$ cat src/rtl/lsu.sv
// lsu: load/store unit driving a word-addressed, word-wide data memory.
// Sub-word stores are done as read-merge-write, because the memory only has a
// whole-word write enable. Load data is extended and returned on a one-cycle strobe.
module lsu #(
    parameter int unsigned DEPTH_LOG2 = 9
) (
    input  logic        clk,
    input  logic        rst_n,
    input  logic        req_valid,
    output logic        req_ready,
    input  logic        req_we,
    input  logic [2:0]  req_funct3,
    input  logic [31:0] req_addr,
    input  logic [31:0] req_wdata,
    output logic        resp_valid,
    output logic [31:0] resp_rdata,
    output logic        resp_err,
    output logic [31:0] mem_addr,
    output logic        mem_we,
    output logic [31:0] mem_wdata,
    input  logic [31:0] mem_rdata
);

    localparam logic [2:0] S_IDLE  = 3'd0;
    localparam logic [2:0] S_LOAD  = 3'd1;
    localparam logic [2:0] S_MERGE = 3'd2;
    localparam logic [2:0] S_WRITE = 3'd3;
    localparam logic [2:0] S_RESP  = 3'd4;

    logic [2:0]  state_q,      state_d;
    logic [1:0]  off_q,        off_d;
    logic [2:0]  funct3_q,     funct3_d;
    logic [15:0] wdata_q,      wdata_d;
    logic [31:0] mem_addr_q,   mem_addr_d;
    logic [31:0] mem_wdata_q,  mem_wdata_d;
    logic [31:0] resp_rdata_q, resp_rdata_d;
    logic        resp_err_q,   resp_err_d;

    logic        req_err;
    logic        bad_funct3;
    logic        misaligned;
    logic [7:0]  byte_sel;
    logic [15:0] half_sel;
    logic [31:0] load_ext;
    logic [31:0] merged;

    // Address bits above the memory depth alias away; keep them visibly consumed.
    logic unused_addr_hi;
    assign unused_addr_hi = ^req_addr[31:DEPTH_LOG2+2];

    // Classify the incoming request: illegal width/sign code or misaligned address.
    always_comb begin
        bad_funct3 = (req_funct3[1:0] == 2'b11)
                  || (req_funct3 == 3'b110)
                  || (req_we && req_funct3[2]);
        misaligned = ((req_funct3[1:0] == 2'b01) && req_addr[0])
                  || ((req_funct3[1:0] == 2'b10) && (req_addr[1:0] != 2'b00));
        req_err    = bad_funct3 || misaligned;
    end

    // Pick the addressed lane out of the read word and sign/zero extend it.
    always_comb begin
        case (off_q)
            2'd0:    byte_sel = mem_rdata[7:0];
            2'd1:    byte_sel = mem_rdata[15:8];
            2'd2:    byte_sel = mem_rdata[23:16];
            default: byte_sel = mem_rdata[31:24];
        endcase
        half_sel = off_q[1] ? mem_rdata[31:16] : mem_rdata[15:0];
        case (funct3_q[1:0])
            2'b00:   load_ext = funct3_q[2] ? {24'd0, byte_sel} : {{24{byte_sel[7]}}, byte_sel};
            2'b01:   load_ext = funct3_q[2] ? {16'd0, half_sel} : {{16{half_sel[15]}}, half_sel};
            default: load_ext = mem_rdata;
        endcase
    end

    // Overlay the store byte/half onto the word read back during MERGE.
    always_comb begin
        merged = mem_rdata;
        if (funct3_q[1:0] == 2'b00) begin
            case (off_q)
                2'd0:    merged[7:0]   = wdata_q[7:0];
                2'd1:    merged[15:8]  = wdata_q[7:0];
                2'd2:    merged[23:16] = wdata_q[7:0];
                default: merged[31:24] = wdata_q[7:0];
            endcase
        end else if (off_q[1]) begin
            merged[31:16] = wdata_q;
        end else begin
            merged[15:0] = wdata_q;
        end
    end

    // Sequencing of one access: latch on accept, then LOAD / MERGE+WRITE / WRITE, then RESP.
    always_comb begin
        state_d      = state_q;
        off_d        = off_q;
        funct3_d     = funct3_q;
        wdata_d      = wdata_q;
        mem_addr_d   = mem_addr_q;
        mem_wdata_d  = mem_wdata_q;
        resp_rdata_d = resp_rdata_q;
        resp_err_d   = resp_err_q;
        case (state_q)
            S_IDLE: begin
                if (req_valid) begin
                    off_d        = req_addr[1:0];
                    funct3_d     = req_funct3;
                    wdata_d      = req_wdata[15:0];
                    mem_addr_d   = {{(32-DEPTH_LOG2){1'b0}}, req_addr[DEPTH_LOG2+1:2]};
                    resp_rdata_d = '0;
                    resp_err_d   = req_err;
                    if (req_err) begin
                        state_d = S_RESP;
                    end else if (!req_we) begin
                        state_d = S_LOAD;
                    end else if (req_funct3[1:0] == 2'b10) begin
                        mem_wdata_d = req_wdata;
                        state_d     = S_WRITE;
                    end else begin
                        state_d = S_MERGE;
                    end
                end
            end
            S_LOAD: begin
                resp_rdata_d = load_ext;
                state_d      = S_RESP;
            end
            S_MERGE: begin
                mem_wdata_d = merged;
                state_d     = S_WRITE;
            end
            S_WRITE: state_d = S_RESP;
            S_RESP:  state_d = S_IDLE;
            default: state_d = S_IDLE;
        endcase
    end

    // State registers; reset drops any in-flight access immediately.
    always_ff @(posedge clk or negedge rst_n) begin
        if (!rst_n) begin
            state_q      <= S_IDLE;
            off_q        <= '0;
            funct3_q     <= '0;
            wdata_q      <= '0;
            mem_addr_q   <= '0;
            mem_wdata_q  <= '0;
            resp_rdata_q <= '0;
            resp_err_q   <= 1'b0;
        end else begin
            state_q      <= state_d;
            off_q        <= off_d;
            funct3_q     <= funct3_d;
            wdata_q      <= wdata_d;
            mem_addr_q   <= mem_addr_d;
            mem_wdata_q  <= mem_wdata_d;
            resp_rdata_q <= resp_rdata_d;
            resp_err_q   <= resp_err_d;
        end
    end

    assign req_ready  = (state_q == S_IDLE);
    assign resp_valid = (state_q == S_RESP);
    assign mem_we     = (state_q == S_WRITE);
    assign mem_addr   = mem_addr_q;
    assign mem_wdata  = mem_wdata_q;
    assign resp_rdata = resp_rdata_q;
    assign resp_err   = resp_err_q;

endmodule
$ cat config.mk
export PLATFORM = asap7
export DESIGN_NAME = lsu
export DESIGN_NICKNAME = d
export VERILOG_FILES = /design/src/rtl/lsu.sv
export SDC_FILE = /design/constraint.sdc
export NUM_CORES = 1
export LEC_CHECK = 0
export ABC_AREA = 1
export BUFFER_PORTS_ARGS = -buffer_cell BUFx2_ASAP7_75t_R
export CAP_MARGIN = 20
export CORE_MARGIN = 1.2
export CORE_UTILIZATION = 56
export CORNER = WC
export CTS_CLUSTER_SIZE = 12
export DETAILED_ROUTE_END_ITERATION = 7
export GPL_TIMING_DRIVEN = 0
export PLACE_DENSITY = 0.83
export SYNTH_ARGS = -nofsm -noshare
export SYNTH_HDL_FRONTEND = slang
export SYNTH_SLANG_ARGS = --single-unit
export TNS_END_PERCENT = 5
$ cat constraint.sdc
# times in ps, capacitances in fF
create_clock -name clk -period 490 [get_ports clk]
set_input_delay 73.5 -clock clk [delete_from_list [all_inputs] [get_ports clk]]
set_output_delay 73.5 -clock clk [all_outputs]
set_load 1 [all_outputs]
After elaboration in Yosys (flattened, before gate mapping)
Index checks and enable logic that the tools add are counted.
Storage, ports and cells
  register bits after elaboration: 98
  logic and storage cells: 65
  output and inout port bits: 100
  input bits: 103
Operators by class
  equality and inequality tests: 15
  muxes and demuxes: 24
  reduce and logical (&&, ||, !) cells: 18
Operator list (count)
  2-to-1 mux 32 bit: 8
  case mux 32 bit (2 select lines): 3
  2-to-1 mux 16 bit: 3
  2-to-1 mux 8 bit: 4
  case mux 8 bit (3 select lines): 1
  case mux 3 bit (3 select lines): 1
  equality test 2 x 1 -> 1 bit, second input constant: 3
  equality test 2 bit, second input constant: 3
  equality test 3 x 2 -> 1 bit, second input constant: 2
  equality test 3 bit, second input constant: 2
  2-to-1 mux 3 bit: 2
  nonzero test 2 bit: 3
  AND reduction 5 bit: 1
  zero test 2 bit: 2
  logical OR 1 bit: 4
  != test 2 x 1 -> 1 bit, second input constant: 2
  != test 2 bit, second input constant: 2
  AND reduction 2 bit: 2
  equality test 3 x 1 -> 1 bit, second input constant: 1
  logical AND 1 bit: 3
  zero test 3 bit: 1
  OR reduction 3 bit: 1
  2-to-1 mux 2 bit: 1
  OR reduction 2 bit: 1
  2-to-1 mux 1 bit: 1

Logic depth before layout (Yosys ltp)
Gate-level depths: netlist of run 1.
  depth after elaboration: 7
  depth in mapped cells: 9
  depth with buffers taken out: 7

Least setup slack after synthesis of run 1
No wires, ideal clock.
  path type: register -> register
  from: register state_q[2]
  to: register mem_wdata_q[24], in the netlist mem_wdata[24]
  setup slack: 59.3 ps
  library setup time: 37.7 ps
  cell stages (with the launch flop): 10
  arrival: 393.0 ps
  required time: 452.3 ps
  cells stage by stage: DFFASRHQNx1 -> NAND2x2 -> NOR2x2 -> AND2x2 -> AOI21x1 -> BUFx3 -> OR2x2 -> BUFx3 -> BUFx6f -> OAI21x1
On the way
  word-level cells in the longest chain between the ends: 3
Ends and longest elaborated chain
  start: declaration: RTL line 30  | logic [2:0] state_q, state_d;
  start signal: assignment: RTL line 151  | state_q <= state_d;
  zero test 3 bit or equality test 3 x 2 -> 1 bit (tied branches): RTL line 104  | case (state_q)
  != test 2 x 1 -> 1 bit (no line), or another cell as far along
  AND reduction 5 bit (no line)
  end signal: assignment: RTL line 156  | mem_wdata_q <= mem_wdata_d;
  end: declaration: RTL line 35  | logic [31:0] mem_wdata_q, mem_wdata_d;
Several ways; a longest one is shown, not always the timed one.
A chain may end at the register's enable or synchronous reset.

Worst setup path in the final report of run 1
  from: register state_q[1]
  to: register mem_wdata_q[23], in the netlist mem_wdata[23]
Same word-level chain as after synthesis.

==> results.md, run 1 <==
- Reg2reg start: state_q[1]$_DFFE_PN0P_
- Worst ir drop on vdd: just under 4 mV
- Share of layout cells above drive strength 1: between 20% and 30%
- Crit Path Max Fanout: 10
- Crit Reg-Reg Endpoint: mem_wdata[23]$_DFFE_PN0P_
- Global Route Usage Sum: 13.1%
- Clock Latency Late Sink: between 100 and 150 ps
- Most used cell along the critical path: BUFx3
- Pwr dens: ~11000 nW/µm²
- Worst-Margin Slew: roughly 140 ps
- Crit-path cells: BUFx2 > NOR2x1 > AOI21x1 > BUFx3 > OR2x2 > BUFx3 > BUFx6f > OAI21x1
- Switching share of power: between 40 and 50%
- CP required: about 560 ps
- I/O pins: 203
- First-pass GRT wire length: approximately 4400 µm
- Gr ovfl total: 0
- Finish-stage setup viols: 0
- Drt first pass iters: 6
- Final Hold Viols: 0
- Final setup skew: approximately 8 ps
- CTS H-Tree Depth: 3
- P_sw: 0.710 mW
- Seq cells post-synth: 98
- Routed vias: a little over 9000
- TritonCTS buffer count: 9
- Buf/Inv on CP: 4
- Clk pwr share: between 8 and 9%
- Sequential share of the synthesized area: 33.9%
- Chip height: around 16 µm
- Kind of critical path: flip-flop to flip-flop
- Post-route DRC: 0
- Routed WL: 2890 µm
- Status: completed
- Reg power frac: a little under a quarter
- Layout Nets: 1310
- Period utilisation layout: a little over nine tenths
- Synthesized area: between 100 and 150 µm²
- CTS sink count: between 90 and 100
- Bufs on Longest Clock Path: 2
- Hpwl dp: 2350 µm
- Number of port buffers: around 160
- Startpoint types: flip-flop
- Max Cap Viol: 0
- Crit path DAT: ~540 ps
- CTS clock-pin slew for the worst setup and hold paths: ~46 ps
- Most common cell after layout, fill and taps aside: BUFx2
- Routability congestion estimate: between 0.6 and 0.7
- Post-Syn Instances: 900
- Vias/cell: roughly 6.9
- Yosys warning count: 1
- Final ANT Viol Nets: 0
- Worst R2R Path Depth: 8
- Std cell rows: between 50 and 60
- P_leak: roughly 1300 nW
- Fmax: roughly 2.1 GHz
- Synth async-reset ratio: 100%
- Commonest non-fill, non-tap cells in the layout: BUFx2, OAI21x1, INVx1
- Slew Limit Fails: 0
- Largest net degree at the start of global routing: 38
- Setup TNS: 0 ps
- Placed Area: about 130 µm²
- Fin area: ~130 µm²
- Area Overhead vs Synth: 21.6%
- 1st-iter DRT viols: around 180
- Layout filler cell count: 1133
- Die Area: roughly 270 µm²
- HP Class: input pin to asynchronous set/reset pin
- Critical Path Slowest Stage Cell: DFFASRHQNx1
- CTS tree: built
- N_diodes: 0
- WL/cell: 2.20 µm
- Die W: ~16 µm
- R2R Setup Slk: 19 ps
- Synth Flop Type: DFFASRHQNx1
- RSZ-0062 raised after global routing: false
- Top Family by Delay on Critical Path: buffers and inverters
- Max stage delay on crit path: ~120 ps
- Distinct cells, synth: 28
- Rel. slew slack: between 50% and 60%
- Combinational share of power: 68.1%
- Avg Cell Area, Syn: 0.122 µm²
- Clock root buffer: BUFx4
- Initial core utilization: a little under three fifths
- Pint: around 0.74 mW
- CP Capture Type: flip-flop
- Minimum clock period after layout: 471 ps
- Core area: 192 µm²
- Vias in the first global route: 8373
-- worst max path at each step --
stage,start,end,slack [ps],cells past startpoint
after floorplan,state_q[2]$_DFFE_PN0P_,mem_wdata[24]$_DFFE_PN0P_,59,9
after CTS,state_q[0]$_DFFE_PN0P_,mem_wdata[23]$_DFFE_PN0P_,4,8
after global placement,state_q[2]$_DFFE_PN0P_,mem_wdata[2]$_DFFE_PN0P_,5,8
final,state_q[1]$_DFFE_PN0P_,mem_wdata[23]$_DFFE_PN0P_,19,8
after global routing,state_q[2]$_DFFE_PN0P_,mem_wdata[9]$_DFFE_PN0P_,5,7
after detailed placement,state_q[2]$_DFFE_PN0P_,mem_wdata[20]$_DFFE_PN0P_,-3,8
-- state kept, by name, summed over array words and instances, names as in the netlist --
| name | flops |
|---|---|
| funct3_q | 3 |
| mem_addr | 9 |
| mem_wdata | 32 |
| off_q | 2 |
| resp_err | 1 |
| resp_rdata | 32 |
| state_q | 3 |
| wdata_q | 16 |
-- through the flow --
step           instances  setup slack [ps]  power [mW]  util (%)  hold WS (ps)
3_5_place_dp        1281             -2.57        1.32      67.7          81.6
6_report            1314              19.0        1.45      69.5          4.83
3_3_place_gp        1279              4.93        1.31      67.4          81.0
2_1_floorplan       1019              59.3        1.12         -          45.3
5_1_grt             1314              4.85        1.50      69.5         0.477
4_1_cts             1308              4.42        1.44      69.2         0.377
-- per-layer routing --
metal / wire length, µm / up-vias / track usage (%)
M7: 0 / - / 0
M6: 0 / 0 / 0
M5: 118 / 2 / 3.00
M4: 437 / 118 / 4.32
M3: 1390 / 751 / 26.7
M2: 939 / 4851 / 29.8
M1: - / 3403 / -
-- power by group through the flow --
stage,Combinational (mW),Clock [mW],Sequential [mW]
2_1_floorplan,0.781,0,0.339
3_3_place_gp,0.961,0,0.345
3_5_place_dp,0.971,0,0.347
4_1_cts,0.978,0.121,0.340
5_1_grt,1.03,0.127,0.344
6_report,0.986,0.121,0.341
-- cell usage after synthesis, drive strengths merged (2+ instances only) --
library cell,number,area share (%)
OAI22,15,2.0
BUF,89,6.6
AOI22,2,0.27
INV,128,5.2
OAI21,151,16
AOI211,6,0.96
AO21,84,6.7
AND2,12,0.96
DFFASRHQN,98,34
OA21,36,3.4
OR3,11,0.88
AND3,41,3.3
NOR2,56,4.6
NAND2,89,7.2
OR2,22,1.8
AOI21,56,6.0
-- timing repair --
action | in CTS | in global routing
pin swaps | 0 | 0
setup endpoints to repair | 30 | 30
endpoints found under the hold margin | 32 | 5
hold buffers | 8 | 5
setup buffers | 3 | 1
gates resized for setup | 0 | 1
-- final cells by class --
type	instances	area, µm²	share of cell area [%]
Buffer	89	7.23	5.43
Clock buffer	13	1.71	1.28
Clock inverter	3	0.321	0.241
Inverter	128	5.72	4.29
Multi-Input combinational cell	583	59.5	44.6
Sequential cell	98	37.1	27.9
Tap cell	102	2.97	2.23
Tie cell	121	5.29	3.97
Timing Repair Buffer	177	13.4	10.1
-- worst reg2reg max path: stages, from the launching register on --
cell         delay (ps)
DFFASRHQNx1         117
BUFx2                44
NOR2x1               59
AOI21x1              30
BUFx3                48
OR2x2                43
BUFx3                38
BUFx6f               40
OAI21x1              23
-- cells by family (layout without fill, tap and decap cells) --
| kind of cell | Yosys count | after routing | share of synthesized area, % |
|---|---|---|---|
| and+or+nand+nor | 232 | 232 | 18.7 |
| other | 2 | 121 | 0.0798 |
| AOI/OAI and AO/OA | 350 | 350 | 35.3 |
| xor gates and xnor gates | 1 | 1 | 0.146 |
| DFF | 98 | 98 | 33.9 |
| buffers and inverters | 217 | 410 | 11.8 |
(Power assumes the default switching activity.)
==> inputs of run 2 (changes only) <==
CORE_UTILIZATION = 40   (was 56)
PLACE_DENSITY = default   (was 0.83)
clock period = 515 ps   (was 490 ps; I/O delays follow)
==> run 2 against run 1 <==
The flow now finishes with violations (negative hold slack). First-iteration DRC count fell by 37%. Cell count increased by 0.76%. Combinational power decreased by 5.0%. Worst setup slack worse by 6.3 ps. Clock skew is 0.11 ps higher. Clock power shrank 8%. Maximum frequency down 6.2%. Routed wire length rose by 9.0%. Via count decreased by 0.87%. Die area is 34% higher. Largest cell class unchanged. Largest power group unchanged.
==> results.md, run 2 (synthesis results as in run 1) <==
- Most common cell after layout, fill and taps aside: BUFx2 (unchanged)
- Drt first pass iters: 4 (was 6)
- CP required: 588 ps (was 561 ps)
- Routed vias: 9046 (was 9125)
- Pwr Total: 1.37 mW (was 1.45 mW)
- CTS clock-pin slew for the worst setup and hold paths: 46 ps (about the same)
- Layout filler cell count: 1579 (was 1133)
- Crit Path Max Fanout: 10 (unchanged)
- Final Hold Viols: 1 (was 0)
- Final ANT Viol Nets: 0 (unchanged)
- Post-CTS setup buffers: 0 (was 3)
- Routability congestion estimate: 0.586 (was 0.633)
- Die W: 19.0 µm (was 16.4 µm)
- CTS tree: built (unchanged)
- CP Capture Type: flip-flop (unchanged)
- Bufs on Longest Clock Path: 2 (unchanged)
- Clock Latency Late Sink: 102 ps (was 100 ps)
- CTS sink count: 98 (unchanged)
- Worst ir drop on vdd: 4.68 mV (was 3.86 mV)
- 1st-iter DRT viols: 116 (was 183)
- TritonCTS buffer count: 9 (unchanged)
- Commonest non-fill, non-tap cells in the layout: BUFx2, OAI21x1, INVx1 (unchanged)
- Routed WL: 3150 µm (was 2890 µm)
- Crit path DAT: 575 ps (was 542 ps)
- Failing checks: negative hold slack
- Period utilisation layout: 97.5% (was 96.1%)
- PnR worst setup slack: 12.7 ps (was 19.0 ps)
- Buf/Inv on CP: 2 (was 4)
- Max Cap Viol: 0 (unchanged)
- Status: complete, but fails checks (was completed)
- Max stage delay on crit path: 128 ps (was 117 ps)
- Clock root buffer: BUFx4 (unchanged)
- Fmax: 1.99 GHz (was 2.12 GHz)
- HP Class: input pin to asynchronous set/reset pin (unchanged)
- Worst-Margin Slew: 141 ps (was 143 ps)
- P_leak: 1330 nW (was 1340 nW)
- Slew Limit Fails: 0 (unchanged)
- Hpwl dp: 2530 µm (was 2350 µm)
- CTS H-Tree Depth: 3 (unchanged)
- N_diodes: 0 (unchanged)
- First-pass GRT wire length: 4680 µm (was 4390 µm)
- Share of layout cells above drive strength 1: 29.2% (was 29.8%)
- Kind of critical path: flip-flop to flip-flop (unchanged)
- Rel. slew slack: 56.0% (was 55.2%)
- Worst slack, placed: 24.3 ps (was -2.57 ps)
- Die Area: 359 µm² (was 269 µm²)
- Minimum clock period after layout: 502 ps (was 471 ps)
- Setup TNS: 0 ps (unchanged)
- Hold-fix buffers at CTS: 1 (was 8)
- Pwr dens: 10300 nW/µm² (was 10900 nW/µm²)
- RSZ-0062 raised after global routing: false (unchanged)
- Core area: 267 µm² (was 192 µm²)
- Finish-stage setup viols: 0 (unchanged)
- Register area: 37.1 µm² (unchanged)
- Vias in the first global route: 8122 (was 8373)
- Gr ovfl total: 0 (unchanged)
- Post-route DRC: 0 (unchanged)
- PostCTS Resize Cnt: 0 (unchanged)
- Initial core utilization: 41.1% (was 57.1%)
- Critical Path Slowest Stage Cell: DFFASRHQNx1 (unchanged)
- Std cell rows: 60 (was 51)
- WL/cell: 2.38 µm (was 2.20 µm)
- Number of port buffers: 158 (unchanged)
- Top Family by Delay on Critical Path: buffers and inverters (unchanged)
- Crit-path cells: NAND2x2 > NOR2x1 > INVx1 > BUFx2 > AOI21x1 > AO21x1 > OAI21x1 (was BUFx2 > NOR2x1 > AOI21x1 > BUFx3 > OR2x2 > BUFx3 > BUFx6f > OAI21x1)
- Largest net degree at the start of global routing: 38 (unchanged)
- Layout Nets: 1302 (was 1310)
- Final hold slack: -0.0922 ps (was 4.83 ps)
- Global Route Usage Sum: 10.4% (was 13.1%)
- Vias/cell: 6.83 (was 6.94)
- Area Overhead vs Synth: 21.4% (was 21.6%)
- Startpoint types: flip-flop (unchanged)
- Final setup skew: 7.91 ps (was 7.80 ps)
- I/O pins: 203 (unchanged)
- Area of the multi-input gates: 59.4 µm² (was 59.5 µm²)
- Chip height: 19.0 µm (was 16.4 µm)
run 2: cell count changes in the layout (fill, tap and decap cells not counted), sizes merged:
cell	delta
INV	+1
BUF	-9
run 2: worst register-to-register path: stages, from the launching register on:
cell and delay (ps):
DFFASRHQNx1 128, NAND2x2 43, NOR2x1 61, INVx1 67, BUFx2 83, AOI21x1 30
AO21x1 42, OAI21x1 21
run 2: per-stage QoR:
step	instances	util [%]	instance area (µm²)
2_1_floorplan	1019	-	115
3_3_place_gp	1297	48.7	130
3_5_place_dp	1299	48.9	130
4_1_cts	1316	49.6	132
5_1_grt	1324	49.9	133
6_report	1324	49.9	133
run 2: area by class of cell:
class	instances	share of cell area (%)
inverters	128	4.30
plain buffers	89	5.44
flip-flops and latches	98	27.9
clock inverters	4	0.296
clock buffers	12	1.11
repair buffers	169	9.67
well taps	120	2.63
multi-input cells	583	44.7
tie cells	121	3.98
run 2: power breakdown:
group          switching [mW]  internal [mW]
logic                   0.569          0.367
registers              0.0443          0.280
clock network          0.0654         0.0452
run 2: worst paths after layout:
kind	slack, ps	from	endpoint	cells after the start
min in group clk	3	req_wdata[25]	mem_wdata[25]$_DFFE_PN0P_	3
max in group asynchronous	348	rst_n	wdata_q[1]$_DFFE_PN0P_	4
worst min register to register	81	resp_rdata[0]$_DFFE_PN0P_	resp_rdata[0]$_DFFE_PN0P_	1
worst max-delay path	13	state_q[2]$_DFFE_PN0P_	mem_wdata[9]$_DFFE_PN0P_	7
worst max register to register	13	state_q[2]$_DFFE_PN0P_	mem_wdata[9]$_DFFE_PN0P_	7
worst min-delay path	-0.09	rst_n	resp_rdata[28]$_DFFE_PN0P_	2
run 2: routing by layer:
metal	vias up	routed length (µm)	track usage [%]
M7	-	0	0
M6	0	0	0
M5	2	120	2.84
M4	114	346	3.65
M3	582	1460	19.9
M2	4961	1220	24.9
M1	3387	-	-
==> inputs of run 3 (changes only) <==
BUFFER_PORTS_ARGS = default   (was -buffer_cell BUFx2_ASAP7_75t_R)
CAP_MARGIN = 10   (was 20)
DONT_BUFFER_PORTS = 1   (was default)
==> run 3 against run 2 <==
The flow now finishes without violations. Critical path depth grew 1. Sequential share of layout area is 2.0 points higher. Non-clock buffer count down 109. Register-to-register slack improved by 7 ps. Maximum frequency up 1.4%. Worst setup slack gained 7.1 ps. Largest cell class unchanged.
==> results.md, run 3 (synthesis results as in run 1) <==
- RSZ-0062 raised after global routing: false (unchanged)
- P_leak: 1170 nW (was 1330 nW)
- Commonest non-fill, non-tap cells in the layout: OAI21x1, BUFx2, INVx1 (was BUFx2, OAI21x1, INVx1)
- CP Capture Type: flip-flop (unchanged)
- Routed WL: 3200 µm (was 3150 µm)
- Pwr Total: 1.29 mW (was 1.37 mW)
- Post-placement cell count: 1139 (was 1299)
- Clock Latency Late Sink: 99 ps (was 102 ps)
- Std cell rows: 60 (unchanged)
- Share of layout cells above drive strength 1: 22.0% (was 29.2%)
- Final ANT Viol Nets: 0 (unchanged)
- Most common cell after layout, fill and taps aside: OAI21x1 (was BUFx2)
- Worst-Margin Slew: 252 ps (was 141 ps)
- Layout Utilization: 46.6% (was 49.9%)
- Die Area: 359 µm² (unchanged)
- Crit Path Max Fanout: 10 (unchanged)
- Bufs on Longest Clock Path: 2 (unchanged)
- Routability congestion estimate: 0.587 (was 0.586)
- Startpoint types: flip-flop (unchanged)
- CTS tree: built (unchanged)
- Final hold slack: 3.35 ps (was -0.0922 ps)
- Chip height: 19.0 µm (unchanged)
- PnR worst setup slack: 19.8 ps (was 12.7 ps)
- Final Non-Filler Cells: 1213 (was 1324)
- Largest net degree at the start of global routing: 99 (was 38)
- Period utilisation layout: 96.2% (was 97.5%)
- Hpwl dp: 2470 µm (was 2530 µm)
- Crit path DAT: 564 ps (was 575 ps)
- Status: completed (was complete, but fails checks)
- Slew Limit Fails: 0 (unchanged)
- Max Cap Viol: 0 (unchanged)
- Rel. slew slack: 21.2% (was 56.0%)
- Drt first pass iters: 4 (unchanged)
- Post-route DRC: 0 (unchanged)
- CTS H-Tree Depth: 3 (unchanged)
- Fmax: 2.02 GHz (was 1.99 GHz)
- Finish-stage setup viols: 0 (unchanged)
- HP Class: input pin to flip-flop (was input pin to asynchronous set/reset pin)
- Fin area: 124 µm² (was 133 µm²)
- Global Route Usage Sum: 10.6% (was 10.4%)
- CTS clock-pin slew for the worst setup and hold paths: 47 ps (was 46 ps)
- Final Hold Viols: 0 (was 1)
- Number of port buffers: 0 (was 158)
- Hold Crit Depth: 3
- Kind of critical path: flip-flop to flip-flop (unchanged)
- I/O pins: 203 (unchanged)
- Area Overhead vs Synth: 13.4% (was 21.4%)
- CP required: 584 ps (was 588 ps)
- TritonCTS buffer count: 9 (unchanged)
- CTS sink count: 98 (unchanged)
- Gr ovfl total: 0 (unchanged)
- Placed Area: 118 µm² (was 130 µm²)
- Routed vias: 8641 (was 9046)
- Setup TNS: 0 ps (unchanged)
- Worst slack, placed: 25.1 ps (was 24.3 ps)
- Worst R2R Path Depth: 8 (was 7)
- Initial core utilization: 41.1% (unchanged)
- Die W: 19.0 µm (unchanged)
- Worst ir drop on vdd: 3.57 mV (was 4.68 mV)
- WL/cell: 2.63 µm (was 2.38 µm)
- Layout filler cell count: 1513 (was 1579)
- Vias/cell: 7.12 (was 6.83)
- Minimum clock period after layout: 495 ps (was 502 ps)
- N_diodes: 0 (unchanged)
- Clock root buffer: BUFx4 (unchanged)
- Pwr dens: 10400 nW/µm² (was 10300 nW/µm²)
- Core area: 267 µm² (unchanged)
- 1st-iter DRT viols: 170 (was 116)
- First-pass GRT wire length: 4680 µm (about the same)
- Vias in the first global route: 7746 (was 8122)
- Final setup skew: 7.03 ps (was 7.91 ps)
- Layout Nets: 1193 (was 1302)
## run 3: cell count changes in the layout (fill, tap and decap cells not counted)
cell	previous run	this run
BUFx2	238	132
INVx3	1	2
BUFx5	2	1
INVx5	2	0
BUFx16f	2	0
INVx6	1	0
## run 3: final timing paths
kind | startpoint | end | slack, ps
max reg2reg | state_q[1]$_DFFE_PN0P_ | mem_wdata[4]$_DFFE_PN0P_ | 20
min in group asynchronous | rst_n | resp_rdata[27]$_DFFE_PN0P_ | 14
max in group asynchronous | rst_n | mem_addr[7]$_DFFE_PN0P_ | 411
min | req_wdata[17] | mem_wdata[17]$_DFFE_PN0P_ | 3
max | state_q[1]$_DFFE_PN0P_ | mem_wdata[4]$_DFFE_PN0P_ | 20
min reg2reg | resp_rdata[5]$_DFFE_PN0P_ | resp_rdata[5]$_DFFE_PN0P_ | 81
## run 3: what timing repair did
action | 4_1_cts | 5_1_grt
setup buffers | 0 | 1
hold endpoints to repair | 144 | 19
hold buffers | 46 | 13
endpoints found under the setup margin | 0 | 1
## run 3: final cells by class
type	count	area, µm²	share of cell area [%]
Tap cell	120	3.50	2.82
Tie cell	121	5.29	4.26
Clock buffer	12	1.37	1.10
Buffer	89	7.23	5.82
Timing Repair Buffer	60	4.48	3.60
Multi-Input combinational cell	583	59.4	47.8
Clock inverter	2	0.146	0.117
Inverter	128	5.72	4.60
Sequential cell	98	37.1	29.9
## run 3: metal layers
layer	share of wire, %	wire length, µm	global-route usage, %	vias to the layer above
M1	-	-	-	3167
M3	45	1450	19.5	621
M5	4.7	150	3.72	0
M4	13	420	4.38	102
M6	0	0	0	0
M7	0	0	0	-
M2	37	1170	24.6	4751
## run 3: power by group
group	internal [mW]	total, mW	switching, mW	leakage, nW
Clock	0.0390	0.0985	0.0595	25.5
Sequential	0.280	0.325	0.0449	210
Combinational	0.317	0.871	0.553	930
Total	0.636	1.29	0.657	1170
## run 3: worst max-delay path, cell delays in order, from the launching register on
cell	delay, ps
DFFASRHQNx1	129
INVx2	34
NOR2x2	40
NAND2x1	45
NAND2x1	55
OR2x2	53
BUFx3	39
BUFx6f	40
OAI21x1	22
